==> config.mk <==
export PLATFORM = ihp-sg13g2
export DESIGN_NAME = count_en_stim
export DESIGN_NICKNAME = d
export VERILOG_FILES = /design/src/rtl/count_stim_pkg.sv /design/src/rtl/stim_timer.sv /design/src/rtl/count_en_stim.sv
export SDC_FILE = /design/constraint.sdc
export NUM_CORES = 1
export LEC_CHECK = 0
export CORE_UTILIZATION = 55
export DETAILED_ROUTE_END_ITERATION = 8
export DONT_BUFFER_PORTS = 1
export PLACE_DENSITY = 0.72
export SYNTH_ARGS = -nofsm -noshare
export SYNTH_HDL_FRONTEND = slang
export SYNTH_HIERARCHICAL = 1
export SYNTH_SLANG_ARGS = --single-unit
==> constraint.sdc <==
create_clock -name clk -period 2.8 [get_ports clk]
set_clock_uncertainty 0.2 [all_clocks]
set_input_delay 0.84 -clock clk [delete_from_list [all_inputs] [get_ports clk]]
set_output_delay 0.84 -clock clk [all_outputs]
set_load 0.03 [all_outputs]
==> src/rtl/count_stim_pkg.sv <==
// count_stim_pkg: shared definitions for the count-enable stimulus generator.
//   - stim_state_e : run FSM states
//   - MIN_STABLE_DEF : shortest high/low time the downstream synchronizer
//                      plus debouncer reliably passes
//   - clamp_min    : raises a requested duration to a floor value
package count_stim_pkg;

  typedef enum logic [1:0] {
    ST_IDLE = 2'd0,
    ST_ON   = 2'd1,
    ST_OFF  = 2'd2,
    ST_FIN  = 2'd3
  } stim_state_e;

  // Downstream path: 5 cycles of synchronizer latency, a 16-cycle debounce
  // span, and 3 cycles of margin.
  localparam int SYNC_STAGES    = 5;
  localparam int DEBOUNCE_SPAN  = 16;
  localparam int STABLE_MARGIN  = 3;
  localparam int MIN_STABLE_DEF = SYNC_STAGES + DEBOUNCE_SPAN + STABLE_MARGIN;

  function automatic logic [31:0] clamp_min(input logic [31:0] v, input logic [31:0] lo);
    return (v < lo) ? lo : v;
  endfunction

endpackage

==> src/rtl/stim_timer.sv <==
// stim_timer: loadable down-counter with a zero flag.
//   clk, rst  : clock, synchronous active-high reset
//   load      : load load_val (has priority over dec)
//   dec       : decrement by one, saturating at zero
//   load_val  : value to load
//   zero      : counter currently equals zero
// A phase of L cycles is timed by loading L-1; zero is seen in the last cycle.
module stim_timer #(
  parameter int W = 16
) (
  input  logic         clk,
  input  logic         rst,
  input  logic         load,
  input  logic         dec,
  input  logic [W-1:0] load_val,
  output logic         zero
);

  logic [W-1:0] cnt_q;

  always_ff @(posedge clk) begin
    if (rst) begin
      cnt_q <= '0;
    end else if (load) begin
      cnt_q <= load_val;
    end else if (dec && (cnt_q != '0)) begin
      cnt_q <= cnt_q - W'(1);
    end
  end

  assign zero = (cnt_q == '0);

endmodule

==> src/rtl/count_en_stim.sv <==
// count_en_stim: emits a programmable number of clean enable windows so a
// debounced downstream counter advances by a known amount.
//   clk, rst     : clock, synchronous active-high reset
//   start        : one-cycle run request, honoured only in IDLE
//   abort        : terminates a run in progress; beats start in IDLE
//   num_windows  : windows to emit (latched on start)
//   on_cycles    : high time per window (latched, clamped to MIN_STABLE)
//   off_cycles   : low time after each window (latched, clamped to MIN_STABLE)
//   en_out       : registered enable drive
//   busy         : run in progress
//   done         : one-cycle pulse on normal completion
//   aborted      : one-cycle pulse after an abort
//   window_idx   : zero-based index of the current window
module count_en_stim
  import count_stim_pkg::*;
#(
  parameter int MIN_STABLE = MIN_STABLE_DEF,
  parameter int LEN_W      = 16,
  parameter int CNT_W      = 8
) (
  input  logic             clk,
  input  logic             rst,
  input  logic             start,
  input  logic             abort,
  input  logic [CNT_W-1:0] num_windows,
  input  logic [LEN_W-1:0] on_cycles,
  input  logic [LEN_W-1:0] off_cycles,
  output logic             en_out,
  output logic             busy,
  output logic             done,
  output logic             aborted,
  output logic [CNT_W-1:0] window_idx
);

  stim_state_e      state_q, state_d;
  logic [CNT_W-1:0] num_q, num_d;
  logic [LEN_W-1:0] lon_q, lon_d;
  logic [LEN_W-1:0] loff_q, loff_d;
  logic [CNT_W-1:0] idx_q, idx_d;
  logic             en_q, busy_q, done_q, aborted_q;
  logic             abort_evt;

  logic             tmr_load, tmr_dec, tmr_zero;
  logic [LEN_W-1:0] tmr_val;
  logic [LEN_W-1:0] lon_new, loff_new;

  assign lon_new  = LEN_W'(clamp_min(32'(on_cycles),  32'(MIN_STABLE)));
  assign loff_new = LEN_W'(clamp_min(32'(off_cycles), 32'(MIN_STABLE)));

  stim_timer #(.W(LEN_W)) u_timer (
    .clk      (clk),
    .rst      (rst),
    .load     (tmr_load),
    .dec      (tmr_dec),
    .load_val (tmr_val),
    .zero     (tmr_zero)
  );

  always_comb begin
    state_d   = state_q;
    num_d     = num_q;
    lon_d     = lon_q;
    loff_d    = loff_q;
    idx_d     = idx_q;
    tmr_load  = 1'b0;
    tmr_dec   = 1'b0;
    tmr_val   = lon_q - LEN_W'(1);
    abort_evt = 1'b0;

    unique case (state_q)
      ST_IDLE: begin
        // abort in IDLE has no visible effect except to drop a coincident start
        if (start && !abort) begin
          num_d  = num_windows;
          lon_d  = lon_new;
          loff_d = loff_new;
          idx_d  = '0;
          if (num_windows == '0) begin
            state_d = ST_FIN;
          end else begin
            state_d  = ST_ON;
            tmr_load = 1'b1;
            tmr_val  = lon_new - LEN_W'(1);
          end
        end
      end

      ST_ON: begin
        if (abort) begin
          state_d   = ST_IDLE;
          idx_d     = '0;
          abort_evt = 1'b1;
        end else if (tmr_zero) begin
          state_d  = ST_OFF;
          tmr_load = 1'b1;
          tmr_val  = loff_q - LEN_W'(1);
        end else begin
          tmr_dec = 1'b1;
        end
      end

      ST_OFF: begin
        if (abort) begin
          state_d   = ST_IDLE;
          idx_d     = '0;
          abort_evt = 1'b1;
        end else if (tmr_zero) begin
          if (idx_q == (num_q - CNT_W'(1))) begin
            state_d = ST_FIN;
            idx_d   = '0;
          end else begin
            state_d  = ST_ON;
            idx_d    = idx_q + CNT_W'(1);
            tmr_load = 1'b1;
            tmr_val  = lon_q - LEN_W'(1);
          end
        end else begin
          tmr_dec = 1'b1;
        end
      end

      ST_FIN: begin
        state_d = ST_IDLE;
      end

      default: state_d = ST_IDLE;
    endcase
  end

  // Outputs are registered from the next-state decode so en_out is a plain
  // flop output with no combinational path from any input.
  always_ff @(posedge clk) begin
    if (rst) begin
      state_q   <= ST_IDLE;
      num_q     <= '0;
      lon_q     <= '0;
      loff_q    <= '0;
      idx_q     <= '0;
      en_q      <= 1'b0;
      busy_q    <= 1'b0;
      done_q    <= 1'b0;
      aborted_q <= 1'b0;
    end else begin
      state_q   <= state_d;
      num_q     <= num_d;
      lon_q     <= lon_d;
      loff_q    <= loff_d;
      idx_q     <= idx_d;
      en_q      <= (state_d == ST_ON);
      busy_q    <= (state_d == ST_ON) || (state_d == ST_OFF);
      done_q    <= (state_d == ST_FIN);
      aborted_q <= abort_evt;
    end
  end

  assign en_out     = en_q;
  assign busy       = busy_q;
  assign done       = done_q;
  assign aborted    = aborted_q;
  assign window_idx = idx_q;

endmodule

**Word-level counts from Yosys, hierarchy flattened**

Index checks and enable logic that the tools add are counted.

- Flip-flop bits (word level): 70

- Add/subtract/negate cells: 6
- Equal/unequal tests: 10
- Bitwise logic cells: 1
- Reduce and logical (&&, ||, !) cells: 14
- Multiplexer cells: 35
- Magnitude comparators: 2

Operator list:

| operator | count |
|---|---|
| $mux 16 | 8 |
| $sub 16x1->16 const B | 4 |
| $mux 8 | 5 |
| $lt 16x5->1 const B | 2 |
| $pmux 16 s2 | 1 |
| $pmux 8 s3 | 1 |
| $logic_not 16->1 | 1 |
| $reduce_bool 16->1 | 1 |
| $mux 2 | 7 |
| $mux 1 | 11 |
| $add 8x1->8 const B | 1 |
| $eq 2x2->1 const B | 4 |
| $eq 8x8->1 | 1 |
| $logic_not 8->1 | 1 |
| $pmux 2 s4 | 1 |
| $sub 8x1->8 const B | 1 |
| $eq 2x1->1 const B | 2 |
| $ne 2x2->1 const B | 2 |
| $reduce_and 4->1 | 1 |
| $reduce_or 2->1 | 2 |
| $ne 3x3->1 const B | 1 |
| $pmux 1 s3 | 1 |
| $reduce_bool 3->1 | 1 |
| $logic_and 1x1->1 | 2 |
| 6 further kinds | 6 |

**Longest topological paths before layout**

Gate-level depths: netlist of the first run.

- Word-level depth: 8
- Mapped depth: 13
- Gate-level depth less buffers: 11

**Hierarchy**

The synthesis of the first run kept the hierarchy.

By module, submodules not included:

| module | cells each | instances | area each (µm²) |
|---|---|---|---|
| count_en_stim | 483 | 1 | 6787.0 |
| stim_timer | 108 | 1 | 1732.7 |

**Worst setup path before layout of the first run**

OpenSTA, ideal clock, no wires.

- Path type: input to register
- Start point: in num_windows[0]
- End point: reg u_timer.cnt_q[15]
- Arrival time: 2.000 ns
- Setup time: 0.126 ns
- Stages: 10
- Path slack: 0.474 ns
- Path through: nor4_1 -> and2_1 -> nor2_2 -> nor2_1 -> buf_2 -> nand2_1 -> inv_1 -> buf_1 -> nand3_1 -> a21oi_1

- Longest elaborated chain between the ends: 5
- Elaborated cells on any way between the ends: 9

RTL lines:

| item | RTL line | text |
|---|---|---|
| start, declared | count_en_stim.sv:25 | `input logic [CNT_W-1:0] num_windows,` |
| $logic_not 8->1 (*) | count_en_stim.sv:78 | `if (num_windows == '0) begin` |
| $mux 1 (*) | count_en_stim.sv:78 |  |
| $mux 1 (*) | count_en_stim.sv:73 | `if (start && !abort) begin` |
| $pmux 1 s3 (*) | count_en_stim.sv:70 | `unique case (state_q)` |
| net tmr_load | count_en_stim.sv:43 | `logic tmr_load, tmr_dec, tmr_zero;` |
| $mux 16 / $reduce_bool 2->1 (equally long branches) | n/a |  |
| end signal, assigned | stim_timer.sv:25 | `cnt_q <= load_val;` |
| end signal, assigned | stim_timer.sv:27 | `cnt_q <= cnt_q - W'(1);` |
| end, declared | stim_timer.sv:19 | `logic [W-1:0] cnt_q;` |

The timed path passes the listed nets; every way through them passes the cells marked *.
A chain may end at the register's enable or synchronous reset.

**Worst setup path after layout of the first run**

- Start point: reg u_timer.cnt_q[8]
- End point: reg u_timer.cnt_q[11]

- Elaborated cells on any way between the ends: 18

RTL lines:

| item | RTL line | text |
|---|---|---|
| $logic_not 16->1 | stim_timer.sv:31 | `assign zero = (cnt_q == '0);` |
| net tmr_zero | count_en_stim.sv:43 |  |
| $mux 16 | count_en_stim.sv:93 | `end else if (tmr_zero) begin` |
| $mux 16 | count_en_stim.sv:89 | `if (abort) begin` |
| $pmux 16 s2 | count_en_stim.sv:70 |  |
| net tmr_val[11] | count_en_stim.sv:44 | `logic [LEN_W-1:0] tmr_val;` |
| $mux 16 | stim_timer.sv:24 | `end else if (load) begin` |

The timed path passes the listed nets, and every way through them passes these cells. The select of a mux whose other input is x is not followed.

==> results.sh, run 1 <==
export IMPL_violations="max-fanout violations"
export IMPL_detailroute_via_count=4252
export IMPL_cts_setup_buffers=0
export IMPL_ant_nets=0
export IMPL_p_switching_w=0.000509
export IMPL_hold_viol_final=0
export IMPL_sw_frac_of_total=0.204
export IMPL_synth_xor_area_frac=0.0784
export IMPL_stdcell_area_mm2=0.00932
export IMPL_antenna_found_initial=0
export IMPL_drtPass1Iterations=5
export IMPL_seqPwrFrac=0.582
export IMPL_synth_cells=591
export IMPL_cp_start_kind="register"
export IMPL_first_global_vias=4249
export IMPL_avgRoutedWirePerCell_um=24.6
export IMPL_n_antenna_cell=0
export IMPL_synth_warnings=4
export IMPL_maxSlewViolCount=0
export IMPL_cts_tree="done"
export IMPL_postCtsHoldBufs=0
export IMPL_postPlaceCellArea_mm2=0.00888
export IMPL_setup_ws_ns=0.470
export IMPL_grt_pass1_wl_um=26600
export IMPL_ctsRootBufferMaster="buf_4"
export IMPL_p_comb_frac=0.126
export IMPL_port_buffers=0
export IMPL_path_clk_slew_ns=0.03
export IMPL_numCtsBuffers=17
export IMPL_fin_util=0.622
export IMPL_layout_nets=714
export IMPL_clk_path_buf_depth=2
export IMPL_synthSimpleGateAreaFrac=0.296
export IMPL_syn2layout_area_growth_pct=9.41
export IMPL_ys_ff_latch=70
export IMPL_tap_cells=0
export IMPL_post_route_period_util=0.832
export IMPL_dieHeight_um=159
export IMPL_slew_headroom=0.844
export IMPL_drtIter0Drc=200
export IMPL_p_int_w=0.00198
export IMPL_synth_cell_types=38
export IMPL_synth_compound_area_frac=0.149
export IMPL_rows=32
export IMPL_worst_setup_path_end_kind="register"
export IMPL_dp_hpwl_um=13200
export IMPL_grt_max_degree=55
export IMPL_crit_type="register to register"
export IMPL_avgSynthCellArea_um2=14.4
export IMPL_drc=0
export IMPL_fanout_violations=1
export IMPL_via_per_inst=6.27
export IMPL_grt_overflow_total=0
export IMPL_rsz0062_at_grt="false"
export IMPL_worstPathRequired_ns=2.80
export IMPL_clock_sinks=70
export IMPL_synthesis_area_mm2=0.00852
export IMPL_clockPowerShare=0.292
export IMPL_arrival_ns=2.33
export IMPL_p_per_area_mw_per_mm2=268
export IMPL_gp_routability_congestion=0.527
export IMPL_cts_htree_levels=4
export IMPL_maxCapViolations=0
export IMPL_finalSetupViolCount=0
export IMPL_clock_latency_ns=0.34
export IMPL_wl_um=16700
export IMPL_die_x_um=159
export IMPL_ioPinCount=56
export IMPL_ir_worst_vdd_v=0.0143
export IMPL_die_area_mm2=0.0254
export IMPL_start_util=0.569
export IMPL_drive_gt1_frac=0.0560
export IMPL_pre_cts_slack_ns=0.314
export IMPL_fin_crit_ns=2.33
export IMPL_tightest_slew_ns=0.392
export IMPL_tns_ns=0
export IMPL_cts_resized=0
export IMPL_whs_ns=0.103
export IMPL_max_freq_ghz=0.429
export IMPL_p_leak_nw=391
export IMPL_core_mm2=0.0150
export IMPL_hp_class="register to register"
export IMPL_synth_comb_area_leader="simple AND/OR/NAND/NOR gates"
export IMPL_critical_path_max_fanout=8
export IMPL_status="finished, violations left"
export IMPL_track_usage=0.0906
export IMPL_synthMuxAreaShare=0.0149
export IMPL_ff2ff_setup_slack_ns=0.47
export IMPL_seq_area_frac_synth=0.403
-- cells by family (layout without fill, tap and decap cells) --
group | after synthesis | after routing
other | 2 | 70
DFF | 70 | 70
xor gates and xnor gates | 46 | 46
AOI/OAI and AO/OA | 129 | 129
buffers and inverters | 63 | 82
and+or+nand+nor | 274 | 274
muxes | 7 | 7
-- critical path, cell delays in order, from the launching register on --
cell and delay (ns):
dfrbpq_1 0.23, nor4_1 0.31, and4_2 0.29, and2_1 0.20
nand2b_2 0.12, nor3_2 0.11, nor2_1 0.07, buf_1 0.11
buf_1 0.17, a221oi_1 0.19, inv_1 0.06, a221oi_1 0.13
-- sequential cells by signal (all words and copies together) (netlist names) --
register,flops
u_timer/cnt_q,16
en_out,1
busy,1
done,1
loff_q,16
num_q,8
window_idx,8
aborted,1
state_q,2
lon_q,16
-- power by group through the flow --
| stage | logic [W] | clock network (W) | registers, W |
|---|---|---|---|
| 2_1_floorplan | 0.000261 | 0 | 0.00145 |
| 4_1_cts | 0.000311 | 0.000746 | 0.00145 |
| 3_5_place_dp | 0.000309 | 0 | 0.00146 |
| 5_1_grt | 0.000352 | 0.000786 | 0.00146 |
| 3_3_place_gp | 0.000301 | 0 | 0.00146 |
| 6_report | 0.000315 | 0.000727 | 0.00145 |
-- layer usage --
layer   wire (um)  share of wire  up-vias  global-route usage
Metal1          -              -     2208                   -
Metal2       8540           0.51     1902               0.226
Metal3       7430           0.44      140               0.142
Metal4        723          0.043        2             0.00407
Metal5          2        0.00012        -                   0
-- synthesized netlist by cell type, drive strengths merged --
library cell   n  area [um2]
nand2         86         624
dfrbpq        70        3430
a21oi         52         472
o21ai         45         408
nor2          40         298
nor3          38         374
buf           36         341
inv           27         147
xnor2         26         377
nor4          22         337
a22oi         20         217
xor2          20         290
nand2b        19         178
nand3         17         154
and2          12         109
nor2b         11        99.8
a221oi        10         145
nand4          9        98.0
mux2           7         127
or2            6        58.1
or4            5        74.4
or3            4        52.6
nand3b         3        38.1
a21o           2        25.4
and4           2        30.8
tiehi          2        14.5
-- per-stage QoR --
stage / total power (W) / instances
global placement: 0.00176 / 651
CTS: 0.00251 / 678
floorplan: 0.00171 / 659
global route: 0.00259 / 678
finish: 0.00249 / 678
detailed placement: 0.00177 / 651
-- final cells by class --
cell class                 instances  area, um2
clock inverter                    10       54.4
tie                               70        508
inverter                          27        147
sequential                        70       3430
clock buffer                      17        392
timing repair buffer              28        203
fill                             809       5660
multi-input combinational        456       4590
-- final timing paths --
kind,from,end,cells past startpoint
setup / recovery,u_timer/cnt_q[8],u_timer/cnt_q[11],11
setup reg to reg,u_timer/cnt_q[8],u_timer/cnt_q[11],11
hold / removal,lon_q[15],lon_q[15],2
hold reg to reg,lon_q[15],lon_q[15],2
-- cell usage in the layout, fill, tap and decap left out, drive strengths merged, types with 20 or more instances in the layout --
cell type / netlist / layout
tiehi: 2 / 70
dfrbpq: 70 / 70
xnor2: 26 / 26
xor2: 20 / 20
nor4: 22 / 22
buf: 36 / 45
o21ai: 45 / 45
a21oi: 52 / 52
nand2: 86 / 86
inv: 27 / 37
nor3: 38 / 38
nor2: 40 / 40
a22oi: 20 / 20
Note: power is estimated with default switching activity, not from simulation.
==> inputs of run 2 (changes only) <==
==> constraint.sdc (replaced) <==
create_clock -name clk -period 2.41 [get_ports clk]
set_clock_uncertainty 0.2 [all_clocks]
set_input_delay 0.723 -clock clk [delete_from_list [all_inputs] [get_ports clk]]
set_output_delay 0.723 -clock clk [all_outputs]
set_load 0.03 [all_outputs]
==> run 2 against run 1 <==
Compared with the run above:
- routed wire length increased by 0.55%
- sequential power increased by 17%
- die area unchanged
- the run still ends with max-fanout violations unresolved
- final cell count increased by 1.5%
- sequential share of layout area decreased by 0.32 points
- non-clock buffer count increased by 10
- critical path depth unchanged
- highest routed layer is now Metal4
- via count increased by 0.47%
- first-iteration DRC count increased by 54%
- register-to-register slack got worse by 0.27 ns
- sequential cell count unchanged
==> results.sh, run 2 (same netlist as run 1, synthesis figures left out) <==
export IMPL_status="finished, violations left"
export IMPL_violations="max-fanout violations"
export IMPL_post_route_period_util=0.919
export IMPL_hp_class="register to register"
export IMPL_grt_overflow_total=0
export IMPL_critical_path_max_fanout=8
export IMPL_avgRoutedWirePerCell_um=24.4
export IMPL_cts_resized=0
export IMPL_dp_hpwl_um=13300
export IMPL_arrival_ns=2.21
export IMPL_power_w=0.00291
export IMPL_hold_viol_final=0
export IMPL_numCtsBuffers=17
export IMPL_cts_htree_levels=4
export IMPL_via_per_inst=6.21
export IMPL_layout_nets=724
export IMPL_rr_endpoint="u_timer/cnt_q[0]"
export IMPL_rsz0062_at_grt="false"
export IMPL_endpoint="u_timer/cnt_q[0]"
export IMPL_clock_latency_ns=0.34
export IMPL_regToRegStartpoint="num_q[0]"
export IMPL_ir_worst_vdd_v=0.00361
export IMPL_fanout_violations=1
export IMPL_critPathLaunch="num_q[0]"
export IMPL_clock_sinks=70
export IMPL_mostFrequentLayoutCells="nand2_1, dfrbpq_1, tiehi"
export IMPL_dieHeight_um=159
export IMPL_worst_setup_path_end_kind="register"
export IMPL_slowest_delay_ns=0.28
export IMPL_largest_registers="loff_q (16), lon_q (16), u_timer/cnt_q (16)"
export IMPL_reg2reg_depth=11
export IMPL_drtPass1Iterations=4
export IMPL_track_usage=0.0902
export IMPL_worstPathRequired_ns=2.41
export IMPL_worst_path_max_delay_cell="or4_1"
export IMPL_path_clk_slew_ns=0.03
export IMPL_p_per_area_mw_per_mm2=309
export IMPL_dp_cells=661
export IMPL_postCtsHoldBufs=0
export IMPL_grt_pass1_wl_um=26900
export IMPL_grt_max_degree=55
export IMPL_first_global_vias=4282
export IMPL_maxSlewViolCount=0
export IMPL_maxCapViolations=0
export IMPL_wl_um=16800
export IMPL_ant_nets=0
export IMPL_crit_chain="nor4_1 > xnor2_1 > a221oi_1 > or4_1 > nand3_1 > nand2_1 > inv_1 > buf_2 > buf_1 > nor2_1 > nor3_1"
export IMPL_p_leak_nw=382
export IMPL_ioPinCount=56
export IMPL_critical_path_top_delay_family="simple AND/OR/NAND/NOR gates"
export IMPL_start_util=0.569
export IMPL_crit_type="register to register"
export IMPL_drive_gt1_frac=0.0625
export IMPL_rows=32
export IMPL_drtIter0Drc=308
export IMPL_finalSetupViolCount=0
export IMPL_ctsRootBufferMaster="buf_4"
export IMPL_die_area_mm2=0.0254
export IMPL_ff2ff_setup_slack_ns=0.20
export IMPL_slew_headroom=0.848
export IMPL_cp_buffers_inverters=3
export IMPL_n_antenna_cell=0
export IMPL_core_mm2=0.0150
export IMPL_antenna_found_initial=0
export IMPL_die_x_um=159
export IMPL_max_freq_ghz=0.452
export IMPL_path_depth=11
export IMPL_detailroute_via_count=4272
export IMPL_final_common_cell="nand2_1"
export IMPL_cts_tree="done"
export IMPL_port_buffers=0
export IMPL_fin_util=0.628
export IMPL_tightest_slew_ns=0.381
export IMPL_tns_ns=0
export IMPL_cp_start_kind="register"
export IMPL_cts_setup_buffers=0
export IMPL_gp_routability_congestion=0.517
export IMPL_syn2layout_area_growth_pct=10.4
export IMPL_tap_cells=0
export IMPL_stdcell_count=688
export IMPL_pre_cts_slack_ns=0.0601
export IMPL_drc=0
export IMPL_clk_path_buf_depth=2
export IMPL_setup_ws_ns=0.195
export IMPL_fin_crit_ns=2.21
## run 2: how the worst min path moves through the flow
stage,to,from,cells after the start
2_1_floorplan,lon_q[11],lon_q[11],2
3_3_place_gp,lon_q[15],lon_q[15],2
3_5_place_dp,num_q[7],num_q[7],2
4_1_cts,num_q[7],num_q[7],2
5_1_grt,lon_q[15],lon_q[15],2
6_report,lon_q[11],lon_q[11],2
## run 2: metrics by stage
step / hold WS [ns] / instance area (um2)
finish: 0.101 / 9400
global route: 0.129 / 9400
CTS: 0.107 / 9400
detailed placement: 0.0983 / 8960
global placement: 0.0956 / 8950
floorplan: 0.0776 / 9010
## run 2: worst reg2reg max path, stage by stage (launching register included)
cell      delay, ns
dfrbpq_1       0.24
nor4_1         0.27
xnor2_1        0.15
a221oi_1       0.13
or4_1          0.28
nand3_1        0.10
nand2_1        0.08
inv_1          0.13
buf_2          0.12
buf_1          0.17
nor2_1         0.11
nor3_1         0.10
## run 2: layer usage
layer / global-route usage / part of all wire / wire, um
Metal4: 0.00106 / 0.037 / 616
Metal5: 0 / 0 / 0
Metal2: 0.229 / 0.52 / 8660
Metal3: 0.141 / 0.45 / 7510
## run 2: layout make-up
type / instances / area, um2
Inverter: 27 / 147
Tie cell: 70 / 508
Clock buffer: 17 / 392
Sequential cell: 70 / 3430
Clock inverter: 10 / 54.4
Fill cell: 820 / 5580
Multi-Input combinational cell: 456 / 4590
Timing Repair Buffer: 38 / 285
## run 2: report_power, final
group          switching, W  internal (W)
Sequential        0.0000415       0.00165
Clock              0.000337      0.000512
Combinational      0.000219      0.000152
Total              0.000597       0.00231
==> inputs of run 3 (changes only) <==
==> constraint.sdc (replaced) <==
create_clock -name clk -period 2.1 [get_ports clk]
set_clock_uncertainty 0.2 [all_clocks]
set_input_delay 0.63 -clock clk [delete_from_list [all_inputs] [get_ports clk]]
set_output_delay 0.63 -clock clk [all_outputs]
set_load 0.03 [all_outputs]
==> run 3 against run 2 <==
Compared with the run above:
- the run still ends with max-fanout violations unresolved
- register-to-register slack worse by 0.05 ns
- combinational power rose by 19%
- final cell count grew 3.3%
- critical path type unchanged
- critical endpoint is now u_timer/cnt_q[8]
- largest power group unchanged
==> results.sh, run 3 (same netlist as run 1, synthesis figures left out) <==
export IMPL_maxSlewViolCount=0
export IMPL_track_usage=0.0902
export IMPL_ant_nets=0
export IMPL_crit_type="register to register"
export IMPL_cp_start_kind="register"
export IMPL_grt_pass1_wl_um=27000
export IMPL_maxCapViolations=0
export IMPL_layout_nets=747
export IMPL_finalSetupViolCount=0
export IMPL_dp_hpwl_um=13200
export IMPL_final_common_cell="nand2_1"
export IMPL_clk_path_buf_depth=2
export IMPL_p_leak_nw=373
export IMPL_worst_setup_path_end_kind="register"
export IMPL_core_mm2=0.0150
export IMPL_slew_headroom=0.881
export IMPL_port_buffers=0
export IMPL_gp_routability_congestion=0.515
export IMPL_hold_path_cell_count=2
export IMPL_cts_htree_levels=4
export IMPL_cts_tree="done"
export IMPL_post_route_period_util=0.932
export IMPL_n_antenna_cell=0
export IMPL_worstPathRequired_ns=2.12
export IMPL_max_freq_ghz=0.511
export IMPL_regToRegStartpoint="num_q[2]"
export IMPL_tap_cells=0
export IMPL_first_global_vias=4426
export IMPL_ir_worst_vdd_v=0.00768
export IMPL_dp_cells=684
export IMPL_stdcell_count=711
export IMPL_start_util=0.569
export IMPL_whs_ns=0.0923
export IMPL_largest_registers="loff_q (16), lon_q (16), u_timer/cnt_q (16)"
export IMPL_drc=0
export IMPL_clock_sinks=70
export IMPL_tightest_slew_ns=0.298
export IMPL_drive_gt1_frac=0.0717
export IMPL_ctsRootBufferMaster="buf_4"
export IMPL_hold_viol_final=0
export IMPL_status="finished, violations left"
export IMPL_clock_latency_ns=0.34
export IMPL_fin_util=0.642
export IMPL_drtIter0Drc=246
export IMPL_violations="max-fanout violations"
export IMPL_fanout_violations=1
export IMPL_numCtsBuffers=17
export IMPL_rr_endpoint="u_timer/cnt_q[8]"
export IMPL_reg2reg_depth=10
export IMPL_drtPass1Iterations=4
export IMPL_grt_max_degree=55
export IMPL_ioPinCount=56
export IMPL_avgRoutedWirePerCell_um=23.6
export IMPL_hp_class="register to register"
export IMPL_detailroute_via_count=4406
export IMPL_ff2ff_setup_slack_ns=0.14
export IMPL_rows=32
export IMPL_hold_end="lon_q[11]"
export IMPL_die_x_um=159
export IMPL_via_per_inst=6.20
export IMPL_cts_setup_buffers=0
export IMPL_dieHeight_um=159
export IMPL_arrival_ns=1.98
export IMPL_fin_crit_ns=1.96
export IMPL_die_area_mm2=0.0254
export IMPL_antenna_found_initial=0
export IMPL_p_per_area_mw_per_mm2=349
export IMPL_path_clk_slew_ns=0.03
export IMPL_syn2layout_area_growth_pct=12.9
export IMPL_wl_um=16800
export IMPL_mostFrequentLayoutCells="nand2_1, tiehi, dfrbpq_1"
export IMPL_hold_start="lon_q[11]"
export IMPL_grt_overflow_total=0
export IMPL_fill_cells=793
export IMPL_critical_path_max_fanout=8
## run 3: changes by cell type in the layout (fill, tap and decap cells not counted), moves of 2 or more
cell,before,now
nor4_1,13,11
nor4_2,9,11
buf_4,1,3
buf_1,33,55
## run 3: power by group
part	total, W	internal, W	switching, W
logic	0.000442	0.000185	0.000256
registers	0.00194	0.00189	0.0000485
clock network	0.000979	0.000588	0.000390
total	0.00336	0.00266	0.000695
## run 3: repair_timing
action / CTS / global route
hold endpoints to repair: 0 / 0
resized for setup: 0 / 9
hold buffers: 0 / 0
endpoints found under the setup margin: 0 / 20
## run 3: how the worst max path moves through the flow
stage | startpoint | endpoint | slack [ns] | depth (start not counted)
global placement | on_cycles[3] | u_timer/cnt_q[12] | 0.01 | 9
global route | num_q[2] | u_timer/cnt_q[8] | -0.002 | 10
CTS | u_timer/cnt_q[8] | u_timer/cnt_q[0] | 0.04 | 10
detailed placement | on_cycles[3] | u_timer/cnt_q[12] | -0.003 | 9
floorplan | u_timer/cnt_q[12] | u_timer/cnt_q[12] | 0.006 | 12
finish | num_q[2] | u_timer/cnt_q[8] | 0.14 | 10
## run 3: worst max-delay path: stages (launching register included)
cell	delay, ns
dfrbpq_1	0.24
or4_1	0.23
nor3_1	0.12
mux2_1	0.21
or4_1	0.26
nand3_1	0.09
nand2_1	0.09
buf_1	0.09
buf_2	0.13
nor3_1	0.12
nor3_1	0.06
## run 3: layout make-up
type                       instances  area (um2)  share of cell area
tie                               70         508              0.0528
clock buffer                      17         392              0.0407
timing repair buffer              61         464              0.0483
sequential                        70        3430               0.357
clock inverter                    10        54.4             0.00566
inverter                          27         149              0.0155
multi-input combinational        456        4620               0.480
## run 3: metal layers
metal / global-route usage / wire [um]
Metal2: 0.221 / 8400
Metal3: 0.146 / 7710
Metal4: 0.00319 / 678
Metal5: 0 / 0
## run 3: metrics by stage
stage                     instance area, um2  TNS (ns)  power (W)  setup WS (ns)
after floorplan                         9020         0    0.00229        0.00638
after global placement                  9130         0    0.00237         0.0126
after detailed placement                9130  -0.00270    0.00238       -0.00270
after CTS                               9580         0    0.00336         0.0412
after global routing                    9620  -0.00319    0.00349       -0.00206
final                                   9620         0    0.00336          0.142
